--- src/rtl/des_pkg.sv ---
// Shared DES key-schedule constants: bit-selection tables, per-round shift
// amounts and the 28-bit half-key rotate helpers.
package des_pkg;

    localparam int KEY_W = 64;
    localparam int CD_W  = 28;
    localparam int SK_W  = 48;

    // Left-rotate amount applied to produce C(i+1)/D(i+1), indexed from 0.
    localparam logic [0:15][1:0] SHIFT = {
        2'd1, 2'd1, 2'd2, 2'd2, 2'd2, 2'd2, 2'd2, 2'd2,
        2'd1, 2'd2, 2'd2, 2'd2, 2'd2, 2'd2, 2'd2, 2'd1
    };

    // DES 1-based bit numbers; entry 0 is output bit 1.
    localparam logic [0:55][6:0] PC1_IDX = {
        7'd57, 7'd49, 7'd41, 7'd33, 7'd25, 7'd17, 7'd9,  7'd1,
        7'd58, 7'd50, 7'd42, 7'd34, 7'd26, 7'd18, 7'd10, 7'd2,
        7'd59, 7'd51, 7'd43, 7'd35, 7'd27, 7'd19, 7'd11, 7'd3,
        7'd60, 7'd52, 7'd44, 7'd36, 7'd63, 7'd55, 7'd47, 7'd39,
        7'd31, 7'd23, 7'd15, 7'd7,  7'd62, 7'd54, 7'd46, 7'd38,
        7'd30, 7'd22, 7'd14, 7'd6,  7'd61, 7'd53, 7'd45, 7'd37,
        7'd29, 7'd21, 7'd13, 7'd5,  7'd28, 7'd20, 7'd12, 7'd4
    };

    localparam logic [0:47][6:0] PC2_IDX = {
        7'd14, 7'd17, 7'd11, 7'd24, 7'd1,  7'd5,  7'd3,  7'd28,
        7'd15, 7'd6,  7'd21, 7'd10, 7'd23, 7'd19, 7'd12, 7'd4,
        7'd26, 7'd8,  7'd16, 7'd7,  7'd27, 7'd20, 7'd13, 7'd2,
        7'd41, 7'd52, 7'd31, 7'd37, 7'd47, 7'd55, 7'd30, 7'd40,
        7'd51, 7'd45, 7'd33, 7'd48, 7'd44, 7'd49, 7'd39, 7'd56,
        7'd34, 7'd53, 7'd46, 7'd42, 7'd50, 7'd36, 7'd29, 7'd32
    };

    function automatic logic [CD_W-1:0] rol28(input logic [CD_W-1:0] x, input logic [1:0] n);
        case (n)
            2'd1:    return {x[CD_W-2:0], x[CD_W-1]};
            2'd2:    return {x[CD_W-3:0], x[CD_W-1:CD_W-2]};
            default: return x;
        endcase
    endfunction

    function automatic logic [CD_W-1:0] ror28(input logic [CD_W-1:0] x, input logic [1:0] n);
        case (n)
            2'd1:    return {x[0], x[CD_W-1:1]};
            2'd2:    return {x[1:0], x[CD_W-1:2]};
            default: return x;
        endcase
    endfunction

endpackage

--- src/rtl/des_key_schedule_if.sv ---
// Key-offer and subkey-stream handshake bundle between the key source,
// the key schedule and the round datapath.
interface des_key_schedule_if;
    import des_pkg::*;

    logic [KEY_W-1:0] key_in;
    logic             decrypt;
    logic             key_valid;
    logic             key_ready;
    logic [SK_W-1:0]  sk_out;
    logic [3:0]       sk_round;
    logic             sk_valid;
    logic             sk_ready;
    logic             sk_last;
    logic             busy;

    modport master (
        output key_in, decrypt, key_valid, sk_ready,
        input  key_ready, sk_out, sk_round, sk_valid, sk_last, busy
    );

    modport slave (
        input  key_in, decrypt, key_valid, sk_ready,
        output key_ready, sk_out, sk_round, sk_valid, sk_last, busy
    );

endinterface

--- src/rtl/des_pc2.sv ---
// DES Permuted Choice 2: selects the 48 subkey bits from the 56-bit C/D pair.
module des_pc2
    import des_pkg::*;
(
    input  logic [2*CD_W-1:0] cd,
    output logic [SK_W-1:0]   sk
);

    for (genvar i = 0; i < SK_W; i++) begin : g_pc2
        assign sk[SK_W-1-i] = cd[2*CD_W - PC2_IDX[i]];
    end

    // The eight C/D bits PC-2 discards (DES bits 9,18,22,25,35,38,43,54).
    logic unused_cd;
    assign unused_cd = ^{cd[47], cd[38], cd[34], cd[31], cd[21], cd[18], cd[13], cd[2]};

endmodule

--- src/rtl/des_key_schedule.sv ---
// Iterative DES key schedule: one 64-bit key in, sixteen 48-bit subkeys out,
// one per sk handshake, in encrypt (K1..K16) or decrypt (K16..K1) order.
module des_key_schedule
    import des_pkg::*;
#(
    parameter int NROUNDS = 16,
    parameter bit REG_OUT = 1'b1
) (
    input  logic              clk,
    input  logic              rst,
    des_key_schedule_if.slave bus
);

    localparam logic [1:0] S_IDLE = 2'd0;
    localparam logic [1:0] S_LOAD = 2'd1;
    localparam logic [1:0] S_RUN  = 2'd2;

    localparam logic [3:0] LAST_CNT = 4'(NROUNDS - 1);

    logic [1:0]      state_q, state_d;
    logic [CD_W-1:0] c_q, c_d;
    logic [CD_W-1:0] d_q, d_d;
    logic            dir_q, dir_d;
    logic [3:0]      cnt_q, cnt_d;

    logic [2*CD_W-1:0] pc1_cd;
    logic [2*CD_W-1:0] pc2_in;
    logic [SK_W-1:0]   pc2_sk;

    for (genvar i = 0; i < 2*CD_W; i++) begin : g_pc1
        assign pc1_cd[2*CD_W-1-i] = bus.key_in[KEY_W - PC1_IDX[i]];
    end

    // Parity bits (DES bits 8,16,..,64) never reach the schedule.
    logic unused_parity;
    assign unused_parity = ^{bus.key_in[56], bus.key_in[48], bus.key_in[40], bus.key_in[32],
                             bus.key_in[24], bus.key_in[16], bus.key_in[8],  bus.key_in[0]};

    // NOTE: every always_comb output gets a default first so no path infers a latch.
    always_comb begin
        state_d = state_q;
        c_d     = c_q;
        d_d     = d_q;
        dir_d   = dir_q;
        cnt_d   = cnt_q;
        case (state_q)
            S_IDLE: begin
                if (bus.key_valid) begin
                    c_d     = pc1_cd[2*CD_W-1:CD_W];
                    d_d     = pc1_cd[CD_W-1:0];
                    dir_d   = bus.decrypt;
                    cnt_d   = '0;
                    state_d = S_LOAD;
                end
            end
            S_LOAD: begin
                // Decrypt starts at C16/D16, which equals C0/D0 after 28 total shifts.
                if (!dir_q) begin
                    c_d = rol28(c_q, SHIFT[0]);
                    d_d = rol28(d_q, SHIFT[0]);
                end
                state_d = S_RUN;
            end
            S_RUN: begin
                if (bus.sk_ready) begin
                    cnt_d = cnt_q + 4'd1;
                    if (dir_q) begin
                        c_d = ror28(c_q, SHIFT[LAST_CNT - cnt_q]);
                        d_d = ror28(d_q, SHIFT[LAST_CNT - cnt_q]);
                    end else begin
                        c_d = rol28(c_q, SHIFT[cnt_q + 4'd1]);
                        d_d = rol28(d_q, SHIFT[cnt_q + 4'd1]);
                    end
                    if (cnt_q == LAST_CNT) begin
                        state_d = S_IDLE;
                    end
                end
            end
            default: state_d = S_IDLE;
        endcase
    end

    // NOTE: sequential state uses non-blocking assignments so all flops update together.
    always_ff @(posedge clk or posedge rst) begin
        if (rst) begin
            state_q <= S_IDLE;
            c_q     <= '0;
            d_q     <= '0;
            dir_q   <= 1'b0;
            cnt_q   <= '0;
        end else begin
            state_q <= state_d;
            c_q     <= c_d;
            d_q     <= d_d;
            dir_q   <= dir_d;
            cnt_q   <= cnt_d;
        end
    end

    // Registered output looks at next-state C/D so both variants share latency.
    if (REG_OUT) begin : g_reg_out
        logic [SK_W-1:0] sk_q, sk_d;

        assign pc2_in = {c_d, d_d};

        always_comb begin
            sk_d = pc2_sk;
        end

        always_ff @(posedge clk or posedge rst) begin
            if (rst) begin
                sk_q <= '0;
            end else begin
                sk_q <= sk_d;
            end
        end

        assign bus.sk_out = sk_q;
    end else begin : g_comb_out
        assign pc2_in     = {c_q, d_q};
        assign bus.sk_out = pc2_sk;
    end

    des_pc2 u_pc2 (
        .cd (pc2_in),
        .sk (pc2_sk)
    );

    assign bus.key_ready = (state_q == S_IDLE);
    assign bus.busy      = (state_q != S_IDLE);
    assign bus.sk_valid  = (state_q == S_RUN);
    assign bus.sk_round  = dir_q ? (LAST_CNT - cnt_q) : cnt_q;
    assign bus.sk_last   = (state_q == S_RUN) && (cnt_q == LAST_CNT);

endmodule

--- src/flat_wrapper.sv ---
// flat-port wrapper written by rule: the top's interface ports become plain ports
module des_key_schedule_flat import des_pkg::*;
#(
    parameter int NROUNDS = 16,
    parameter bit REG_OUT = 1'b1
)
  (clk, rst, bus_key_in, bus_decrypt, bus_key_valid, bus_sk_ready, bus_key_ready, bus_sk_out, bus_sk_round, bus_sk_valid, bus_sk_last, bus_busy);
  des_key_schedule_if bus_i ();
  input  logic clk;
  input  logic rst;
  input wire logic [$bits(bus_i.key_in)-1:0] bus_key_in;
  input wire logic [$bits(bus_i.decrypt)-1:0] bus_decrypt;
  input wire logic [$bits(bus_i.key_valid)-1:0] bus_key_valid;
  input wire logic [$bits(bus_i.sk_ready)-1:0] bus_sk_ready;
  output wire logic [$bits(bus_i.key_ready)-1:0] bus_key_ready;
  output wire logic [$bits(bus_i.sk_out)-1:0] bus_sk_out;
  output wire logic [$bits(bus_i.sk_round)-1:0] bus_sk_round;
  output wire logic [$bits(bus_i.sk_valid)-1:0] bus_sk_valid;
  output wire logic [$bits(bus_i.sk_last)-1:0] bus_sk_last;
  output wire logic [$bits(bus_i.busy)-1:0] bus_busy;
  assign bus_i.key_in = bus_key_in;
  assign bus_i.decrypt = bus_decrypt;
  assign bus_i.key_valid = bus_key_valid;
  assign bus_i.sk_ready = bus_sk_ready;
  assign bus_key_ready = bus_i.key_ready;
  assign bus_sk_out = bus_i.sk_out;
  assign bus_sk_round = bus_i.sk_round;
  assign bus_sk_valid = bus_i.sk_valid;
  assign bus_sk_last = bus_i.sk_last;
  assign bus_busy = bus_i.busy;
  des_key_schedule #(.NROUNDS(NROUNDS), .REG_OUT(REG_OUT)) u_core (.clk(clk), .rst(rst), .bus(bus_i));
endmodule
--- config.mk ---
export PLATFORM = asap7
export DESIGN_NAME = des_key_schedule_flat
export DESIGN_NICKNAME = d
export VERILOG_FILES = /design/src/rtl/des_pkg.sv /design/src/rtl/des_key_schedule_if.sv /design/src/rtl/des_pc2.sv /design/src/rtl/des_key_schedule.sv /design/src/flat_wrapper.sv
export SDC_FILE = /design/constraint.sdc
export NUM_CORES = 1
export LEC_CHECK = 0
export ABC_CLOCK_PERIOD_IN_PS = 870
export BUFFER_PORTS_ARGS = -buffer_cell BUFx2_ASAP7_75t_R
export CORE_MARGIN = 1.5
export CORE_UTILIZATION = 45
export CORNER = TC
export CTS_CLUSTER_SIZE = 20
export DETAILED_ROUTE_END_ITERATION = 8
export HOLD_SLACK_MARGIN = 6.0
export PLACE_DENSITY = 0.66
export SYNTH_ARGS = -nofsm -noshare
export SYNTH_HDL_FRONTEND = slang
export SYNTH_SLANG_ARGS = --single-unit
--- constraint.sdc ---
# times in ps, capacitances in fF
create_clock -name clk -period 870 [get_ports clk]
set_input_delay 43.5 -clock clk [delete_from_list [all_inputs] [get_ports clk]]
set_output_delay 43.5 -clock clk [all_outputs]
set_load 5 [all_outputs]
# Yosys cells after proc, flatten, opt, wreduce, memory -nomap -nowiden

Memory sizes are Yosys's and may differ from the RTL's.
Index checks and enable logic that the tools add are counted.

Flip-flop bits (word level): 111
Memory bits (read-only): 64
Input port bits: 69
Output and inout port bits: 56
Memories kept: 2

Memory list:

| name            | depth | width | read ports | clocked after Yosys merged registers in | wr ports | line                   | text |
|---|---|---|---|---|---|---|---|
| (no name shown) | 16    | 2     | 1          | 0                                       | 0        | des_key_schedule.sv:68 | `c_d = ror28(c_q, SHIFT[LAST_CNT - cnt_q]);` |
| (no name shown) | 16    | 2     | 1          | 0                                       | 0        | des_key_schedule.sv:71 | `c_d = rol28(c_q, SHIFT[cnt_q + 4'd1]);` |

Add/sub/neg operators: 2
Order comparisons: 2
Eq/ne operators: 13
Muxes and demuxes: 26
Bitwise operators: 2
Reductions and logical operators: 9

Operators by type and width:

| cell                                                   | count |
|---|---|
| 2-to-1 mux 28 bit                                      | 8 |
| case mux 28 bit (2 select lines)                       | 4 |
| case mux 28 bit (3 select lines)                       | 2 |
| 2-to-1 mux 2 bit                                       | 7 |
| 2-to-1 mux 4 bit                                       | 3 |
| >= comparator 5 bit (second input constant)            | 2 |
| inverter 4 -> 5 bit                                    | 2 |
| case mux 4 bit (2 select lines)                        | 1 |
| == test 2 x 1 -> 1 bit (second input constant)         | 3 |
| == test 2 bit (second input constant)                  | 3 |
| inequality test 2 bit (second input constant)          | 3 |
| case mux 2 bit (3 select lines)                        | 1 |
| AND reduction 3 bit                                    | 2 |
| AND reduction 6 bit                                    | 1 |
| adder 4 x 1 -> 4 bit (second input constant)           | 1 |
| == test 4 bit (second input constant)                  | 1 |
| inequality test 4 x 1 -> 1 bit (second input constant) | 1 |
| inequality test 4 bit (second input constant)          | 1 |
| nonzero test 2 bit                                     | 2 |
| subtractor 4 bit (first input constant)                | 1 |
| nonzero test 3 bit                                     | 1 |
| logical NOT 2 bit                                      | 1 |
| inequality test 2 x 1 -> 1 bit (second input constant) | 1 |
| AND reduction 2 bit                                    | 1 |
| logical AND 1 bit                                      | 1 |

# Depth between registers and ports, before layout

Gate-level depths: netlist of run 1.

Depth in word-level cells: 10
Mapped depth: 10
Gate-level depth less buffers: 7

# Modules after synthesis

Synthesis of run 1 repeated with hierarchy kept, for this count alone.

Cell total of the unflattened synthesis: 720
Area total of the unflattened synthesis: 100.996 um^2

Modules (own cells, without submodules):

| module           | times used | cells an instance | area each (um^2) |
|---|---|---|---|
| des_key_schedule | 1          | 672               | 97.496 |
| des_pc2          | 1          | 48                | 3.499 |

# Least setup slack after synthesis of run 1

OpenSTA, ideal clock, no wires.

Kind: reg2reg
Start point: reg u_core.cnt_q[3]
End point: reg u_core.c_q[3]
Setup time: 27.6 ps
Data arrival time: 289.0 ps
Data required time: 842.4 ps
Path slack: 553.4 ps
Cell stages (with the launch flop): 7
Buffers on the path: 1
Path through: DFFASRHQNx1 > AOI211x1 > BUFx6f > OR2x6 > OA211x2 > OR4x1 > AOI22x1

Longest elaborated chain between the ends: 10
Elaborated cells between the ends (all ways): 22
Classes of those cells: add/sub: 2; eq/ne: 6; mux: 9; bitwise: 2; reduce/logical: 1; memory: 2

Ends and longest elaborated chain:

| item                                                     | line                                           | text |
|---|---|---|
| start, declared                                          | des_key_schedule.sv:24                         | `logic [3:0] cnt_q, cnt_d;` |
| start signal, assigned                                   | des_key_schedule.sv:96                         | `cnt_q <= cnt_d;` |
| adder 4 x 1 -> 4 bit or subtractor 4 bit (tied branches) | des_key_schedule.sv:71, des_key_schedule.sv:68 |  |
| inverter 4 -> 5 bit (on tied branches)                   | des_key_schedule.sv:71, des_key_schedule.sv:68 |  |
| memory (16 x 2 bit) (on tied branches)                   | n/a                                            |  |
| 2-to-1 mux 2 bit (on tied branches) (2 in series)        | des_key_schedule.sv:71, des_key_schedule.sv:68 |  |
| == test 2 bit (tied with other cells)                    | n/a                                            |  |
| case mux 28 bit (2 select lines) (on tied branches)      | des_pkg.sv:36, des_pkg.sv:44                   |  |
| 2-to-1 mux 28 bit                                        | des_key_schedule.sv:67                         | `if (dir_q) begin` |
| 2-to-1 mux 28 bit                                        | des_key_schedule.sv:65                         | `if (bus.sk_ready) begin` |
| case mux 28 bit (3 select lines)                         | des_key_schedule.sv:46                         | `case (state_q)` |
| end signal, assigned                                     | des_key_schedule.sv:87                         | `c_q <= '0;` |
| end signal, assigned                                     | des_key_schedule.sv:93                         | `c_q <= c_d;` |
| end, declared                                            | des_key_schedule.sv:21                         | `logic [CD_W-1:0] c_q, c_d;` |

Several ways; a longest one is shown, not always the timed one. The select of a mux whose other input is x is not followed.
A chain may end at the register's enable or synchronous reset.

# Final worst setup path of run 1

Start point: reg u_core.cnt_q[0]
End point: reg u_core.d_q[21]

Longest elaborated chain between the ends: 10
Elaborated cells between the ends (all ways): 22
Classes of those cells: add/sub: 2; eq/ne: 6; mux: 9; bitwise: 2; reduce/logical: 1; memory: 2

Ends and longest elaborated chain:

| item                                                     | line                                           | text |
|---|---|---|
| adder 4 x 1 -> 4 bit or subtractor 4 bit (tied branches) | des_key_schedule.sv:72, des_key_schedule.sv:69 |  |
| inverter 4 -> 5 bit (on tied branches)                   | des_key_schedule.sv:72, des_key_schedule.sv:69 |  |
| memory (16 x 2 bit) (on tied branches)                   | n/a                                            |  |
| 2-to-1 mux 2 bit (on tied branches) (2 in series)        | n/a                                            |  |
| == test 2 bit (tied with other cells)                    | des_pkg.sv:36                                  | `case (n)` |
| case mux 28 bit (2 select lines) (on tied branches)      | des_pkg.sv:36, des_pkg.sv:44                   |  |
| 2-to-1 mux 28 bit                                        | des_key_schedule.sv:67                         |  |
| 2-to-1 mux 28 bit                                        | des_key_schedule.sv:65                         |  |
| case mux 28 bit (3 select lines)                         | des_key_schedule.sv:46                         |  |
| end signal, assigned                                     | des_key_schedule.sv:88                         | `d_q <= '0;` |
| end signal, assigned                                     | des_key_schedule.sv:94                         | `d_q <= d_d;` |
| end, declared                                            | des_key_schedule.sv:22                         | `logic [CD_W-1:0] d_q, d_d;` |

Several ways; a longest one is shown, not always the timed one. The select of a mux whose other input is x is not followed.

==> impl_metrics.tcl, run 1 <==
set metrics [dict create \
    cts_num_sinks 63 \
    power_density_mw_per_mm2 11000 \
    rsz0062_at_grt "false" \
    status "finished, violations left" \
    cp-start-kind "flip-flop" \
    grt_pass1_vias 6236 \
    critPathCaptureType "flip-flop" \
    vdd_drop_max_uv 3780 \
    area_growth_pct 9.50 \
    dieArea_um2 273 \
    grt_first_pass_wirelength_um 3300 \
    ant_nets 0 \
    p_leak_nw 59.3 \
    nets 840 \
    dr_total_vias 7156 \
    die_w_um 16.5 \
    cap_violations 0 \
    drtPass1Iterations 4 \
    n_fill_cell 988 \
    tightestPinTransition_ps 321 \
    final_util_pct 50.5 \
    die_y_um 16.5 \
    clockBufferDepth 2 \
    r2r_start "u_core.cnt_q[0]$_DFFE_PP0P_" \
    drtIter0Drc 279 \
    cp_data_required_time_ps 912 \
    drc_errors 0 \
    hold_path_class "primary input to asynchronous set/reset pin" \
    maxSlewViolCount 4 \
    io_pins 125 \
    synth_ff_type "DFFASRHQNx1" \
    final_cell_mix "BUFx2 (121), INVx1 (104), OR3x1 (100)" \
    synth.distinct_cells 35 \
    crit_start "u_core.cnt_q[0]$_DFFE_PP0P_" \
    multi_input_comb_area_um2 44.7 \
    dpl_cell_area_um2 88.0 \
    ys_ff_latch 63 \
    h-tree-depth 3 \
    final_layout_size_suffix_gt1_share_pct 41.5 \
    coreArea_um2 179 \
    synth_area_um2 82.3 \
    setup_tns_ps 0 \
    design_area_um2 90.1 \
    synth_top_cell_by_area "DFFASRHQNx1" \
    postCtsSetupBuffers 0 \
    timing_worst_setup_path_type "flip-flop to flip-flop" \
    timing.rr.end "u_core.d_q[21]$_DFFE_PP0P_" \
    min_period_ps 551 \
    setup_viol 0 \
    initial_core_util_pct 46.1 \
    worst_slack_ps 319 \
    clk_latency_ps 63 \
    clock_skew_ps 4.44 \
    async_flop_share_pct 100 \
    numPortBuffers 116 \
    rows 49 \
    critPathArrivalTime_ps 592 \
    wirelength_um 2160 \
    gp_congestion 0.571 \
    cts_inserted_buffers 9 \
    ys_seq_area_share_pct 29.0 \
    rrSetupSlack_ps 319 \
    cts_tree "done" \
    synth_top_area_share_pct 29.0 \
    syn_inst 685 \
    cts.clk_slew.worst_paths_ps 23 \
    finalHoldViolations 0 \
    grt-ovfl-total 0 \
    syn_area_per_cell_um2 0.120 \
    violations "max-slew violations" \
    max_slew_margin_pct -0.357 \
    crit_path_end "u_core.d_q[21]$_DFFE_PP0P_" \
    viasPerCell 8.19 \
    dpl_worst_slack_ps 327 \
    track_usage_pct 9.35 \
    ys_warn_count 1 \
    timing.fmax_ghz 1.82 \
    root_buffer "BUFx4" \
    synth_top_cells_by_area "DFFASRHQNx1 (29%), OA211x2 (13%), OR3x1 (11%), OA222x2 (9.6%), BUFx2 (8.3%)" \
    antennaDiodeCount 0 \
    dp_hpwl_um 1400 \
    seqCellArea_um2 23.9 \
    crit_fanout 70 \
    grt_max_degree 71 \
    period_share_pct 63.3 \
    ff2ff_path_depth 7 \
    routedWlPerCell_um 2.47 \
    layout_commonest_cell "BUFx2" \
]
## metrics by stage
| step | std cells | hold slack, ps | total power (W) |
|---|---|---|---|
| after global placement | 854 | 65.5 | 0.000910 |
| after detailed placement | 854 | 66.3 | 0.000916 |
| after global routing | 874 | 7.60 | 0.00102 |
| after floorplan | 747 | 53.6 | 0.000875 |
| final | 874 | 5.20 | 0.000990 |
| after CTS | 873 | 7.27 | 0.000985 |
## worst min-delay path by stage
stage | to | cells after the start
floorplan | u_core.d_q[2]$_DFFE_PP0P_ | 1
CTS | u_core.c_q[3]$_DFFE_PP0P_ | 3
global route | u_core.c_q[3]$_DFFE_PP0P_ | 3
finish | u_core.bus.sk_out[5]$_DFFE_PP0P_ | 3
global placement | u_core.c_q[3]$_DFFE_PP0P_ | 1
detailed placement | u_core.d_q[13]$_DFFE_PP0P_ | 1
## logic make-up after synthesis
group	count (synthesis)	synth area share (%)
other	1	0.0531
AND/OR/NAND/NOR	174	19.0
XOR/XNOR	5	0.974
buffers and inverters	221	16.6
AO/OA/AOI/OAI	221	34.3
flip-flops	63	29.0
## state kept, by name (all words and copies together), names as in the netlist
name and flops:
u_core.state_q 2, u_core.c_q 5, u_core.dir_q 1, u_core.cnt_q 4, u_core.bus.sk_out 47, u_core.d_q 4
## power breakdown
part	total, W	switching (W)	internal, W
logic	0.000697	0.000362	0.000335
registers	0.000225	0.0000757	0.000149
clock network	0.0000679	0.0000321	0.0000358
## metal layers
metal | part of all wire [%] | GRT usage (%) | routed length [µm]
M2 | 37 | 23.7 | 800
M3 | 45 | 16.8 | 962
M4 | 15 | 2.90 | 318
M5 | 3.5 | 2.48 | 76
M6 | 0 | 0 | 0
M7 | 0 | 0 | 0
## final cells by class
type	instances	area share, %
multi-input combinational	400	49.6
sequential	63	26.5
timing repair buffer	127	10.4
inverter	107	5.26
tap	98	3.17
tie	63	3.06
clock buffer	14	1.88
clock inverter	2	0.162
## Yosys cell counts, drive strengths merged, types with 4 or more instances
cell type,number
INV,107
AOI22,7
AND3,5
DFFASRHQN,63
AND2,5
OA21,13
AOI21,4
OAI21,11
OR3,100
OA222,45
NAND2,43
XOR2,5
AND4,4
OR2,7
NOR2,5
OA211,92
AO21,33
BUF,114
OR4,5
## worst max-delay path: stages (launching register included)
cell and delay, ps:
DFFASRHQNx1 91, AND4x1 42, BUFx3 69, NOR2x2 104, BUFx3 88, OA211x2 60, OR3x1 33, AOI22x1 15
## repair_timing
item / in CTS / in global routing
hold buffers: 3 / 1
hold endpoints to repair: 3 / 1
gates resized for setup: 0 / 0
No activity file was read; power rests on OpenSTA's default activity.
==> run 2, diff against run 1 <==
--- a/config.mk
+++ b/config.mk
@@ -5,7 +5,7 @@
 export SDC_FILE = /design/constraint.sdc
 export NUM_CORES = 1
 export LEC_CHECK = 0
-export ABC_CLOCK_PERIOD_IN_PS = 870
+export ABC_CLOCK_PERIOD_IN_PS = 550
 export BUFFER_PORTS_ARGS = -buffer_cell BUFx2_ASAP7_75t_R
 export CORE_MARGIN = 1.5
 export CORE_UTILIZATION = 45
==> constraint.sdc (replaced) <==
# times in ps, capacitances in fF
create_clock -name clk -period 550 [get_ports clk]
set_input_delay 27.5 -clock clk [delete_from_list [all_inputs] [get_ports clk]]
set_output_delay 27.5 -clock clk [all_outputs]
set_load 5 [all_outputs]
==> impl_metrics.tcl, run 2 (synthesis results as in run 1) <==
set metrics [dict create \
    critPathArrivalTime_ps 460 \
    wl_m2_um 795 \
    finalHoldViolations 0 \
    crit_path_end "u_core.bus.sk_out[8]$_DFFE_PP0P_" \
    cts.clk_slew.worst_paths_ps 21 \
    largest_register_ffs 47 \
    clock_skew_ps 4.37 \
    drc_errors 0 \
    p_leak_nw 62.9 \
    final_layout_size_suffix_gt1_share_pct 45.1 \
    final-instance-count-excl-fill 925 \
    routedWlPerCell_um 2.34 \
    grt_max_degree 106 \
    comb_power_share_pct 71.2 \
    dr_total_vias 7421 \
    n_fill_cell 1023 \
    setup_viol 0 \
    initial_core_util_pct 46.1 \
    vdd_drop_max_uv 4950 \
    root_buffer "BUFx4" \
    final_util_pct 52.5 \
    rsz0062_at_grt "false" \
    period_share_pct 73.5 \
    wirelength_um 2160 \
    cts_resized 0 \
    setup_tns_ps 0 \
    status "finished, final reports clean" \
    maxSlewViolCount 0 \
    max_slew_margin_pct 31.0 \
    pwr-share-clk_pct 6.3 \
    dp.cells 856 \
    seqPwrFrac_pct 22.5 \
    final_cell_mix "BUFx2 (174), INVx1 (104), OR3x1 (100)" \
    clk_latency_ps 63 \
    track_usage_pct 9.57 \
    grt_first_pass_wirelength_um 3380 \
    worst_slack_ps 146 \
    cap_violations 0 \
    cts_tree "done" \
    cts_inserted_buffers 9 \
    drtPass1Iterations 5 \
    die_y_um 16.5 \
    crit_fanout 47 \
    ff2ff_path_depth 5 \
    nets 892 \
    r2r_start "u_core.state_q[0]$_DFFE_PP0P_" \
    cp_data_required_time_ps 606 \
    hold_path_class "primary input to flip-flop" \
    switchingPower_w 0.000740 \
    ctsHoldBuffers 51 \
    area_growth_pct 14.0 \
    drtIter0Drc 278 \
    layout_commonest_cell "BUFx2" \
    dieArea_um2 273 \
    cp-start-kind "flip-flop" \
    crit_start "u_core.state_q[0]$_DFFE_PP0P_" \
    grt_pass1_vias 6510 \
    io_pins 125 \
    h-tree-depth 3 \
    rows 49 \
    timing.rr.end "u_core.bus.sk_out[8]$_DFFE_PP0P_" \
    cts_num_sinks 63 \
    gp_congestion 0.580 \
    wl_m4_um 326 \
    die_w_um 16.5 \
    viasPerCell 8.02 \
    numPortBuffers 116 \
    dpl_worst_slack_ps 152 \
    dp_hpwl_um 1400 \
    min_period_ps 404 \
    power_density_mw_per_mm2 16700 \
    clockBufferDepth 2 \
    p_int_w 0.000823 \
    antennaDiodeCount 0 \
    grt-ovfl-total 0 \
    postCtsSetupBuffers 0 \
    critPathCaptureType "flip-flop" \
    ant_nets 0 \
    coreArea_um2 179 \
    timing_worst_setup_path_type "flip-flop to flip-flop" \
    timing.fmax_ghz 2.47 \
    p_sw_share_pct 47.3 \
    tightestPinTransition_ps 221 \
    dr_wl_m3_um 967 \
    rrSetupSlack_ps 146 \
]
run 2: area by class of cell:
type / count / area (µm²) / share of cell area (%)
Tie cell: 63 / 2.76 / 2.94
Sequential cell: 63 / 23.9 / 25.5
Multi-Input combinational cell: 400 / 44.7 / 47.6
Clock buffer: 15 / 1.59 / 1.69
Inverter: 107 / 4.74 / 5.05
Tap cell: 98 / 2.86 / 3.05
Timing Repair Buffer: 179 / 13.3 / 14.2
run 2: per-layer routing:
| metal | vias to the layer above | GRT usage (%) | part of all wire, % |
|---|---|---|---|
| M1 | 2661 | - | - |
| M2 | 3910 | 23.9 | 37 |
| M3 | 761 | 17.3 | 45 |
| M4 | 89 | 3.12 | 15 |
| M5 | 0 | 2.63 | 3.5 |
| M6 | 0 | 0 | 0 |
| M7 | - | 0 | 0 |
run 2: power by group through the flow:
stage / Sequential [W] / Clock (W) / Combinational (W)
5_1_grt: 0.000359 / 0.000104 / 0.00116
2_1_floorplan: 0.000325 / 0 / 0.00106
3_5_place_dp: 0.000353 / 0 / 0.00110
3_3_place_gp: 0.000351 / 0 / 0.00109
4_1_cts: 0.000349 / 0.000101 / 0.00111
6_report: 0.000352 / 0.0000986 / 0.00111
run 2: how the worst min path moves through the flow:
stage / end / depth (start not counted) / slack, ps / from
6_report: u_core.bus.sk_out[31]$_DFFE_PP0P_ / 4 / 10 / bus_key_in[12]
5_1_grt: u_core.bus.sk_out[31]$_DFFE_PP0P_ / 4 / 6 / bus_key_in[12]
4_1_cts: u_core.c_q[10]$_DFFE_PP0P_ / 4 / 6 / bus_key_in[13]
3_5_place_dp: u_core.dir_q$_DFFE_PP0P_ / 2 / 55 / bus_decrypt
3_3_place_gp: u_core.dir_q$_DFFE_PP0P_ / 2 / 55 / bus_decrypt
2_1_floorplan: u_core.d_q[2]$_DFFE_PP0P_ / 1 / 38 / bus_sk_ready
run 2: stage by stage:
step | power [W] | area, µm² | hold slack [ps]
final | 0.00156 | 93.8 | 9.82
after CTS | 0.00156 | 93.6 | 6.18
after global routing | 0.00162 | 93.8 | 6.41
after floorplan | 0.00138 | 85.0 | 37.6
after detailed placement | 0.00145 | 88.3 | 55.1
after global placement | 0.00144 | 88.3 | 55.3
run 2: worst max-delay path, stage by stage (launching register included):
cell         delay [ps]
DFFASRHQNx1          88
INVx1                31
AND3x1               83
OR2x2               113
OA222x2              62
OAI21x1              11
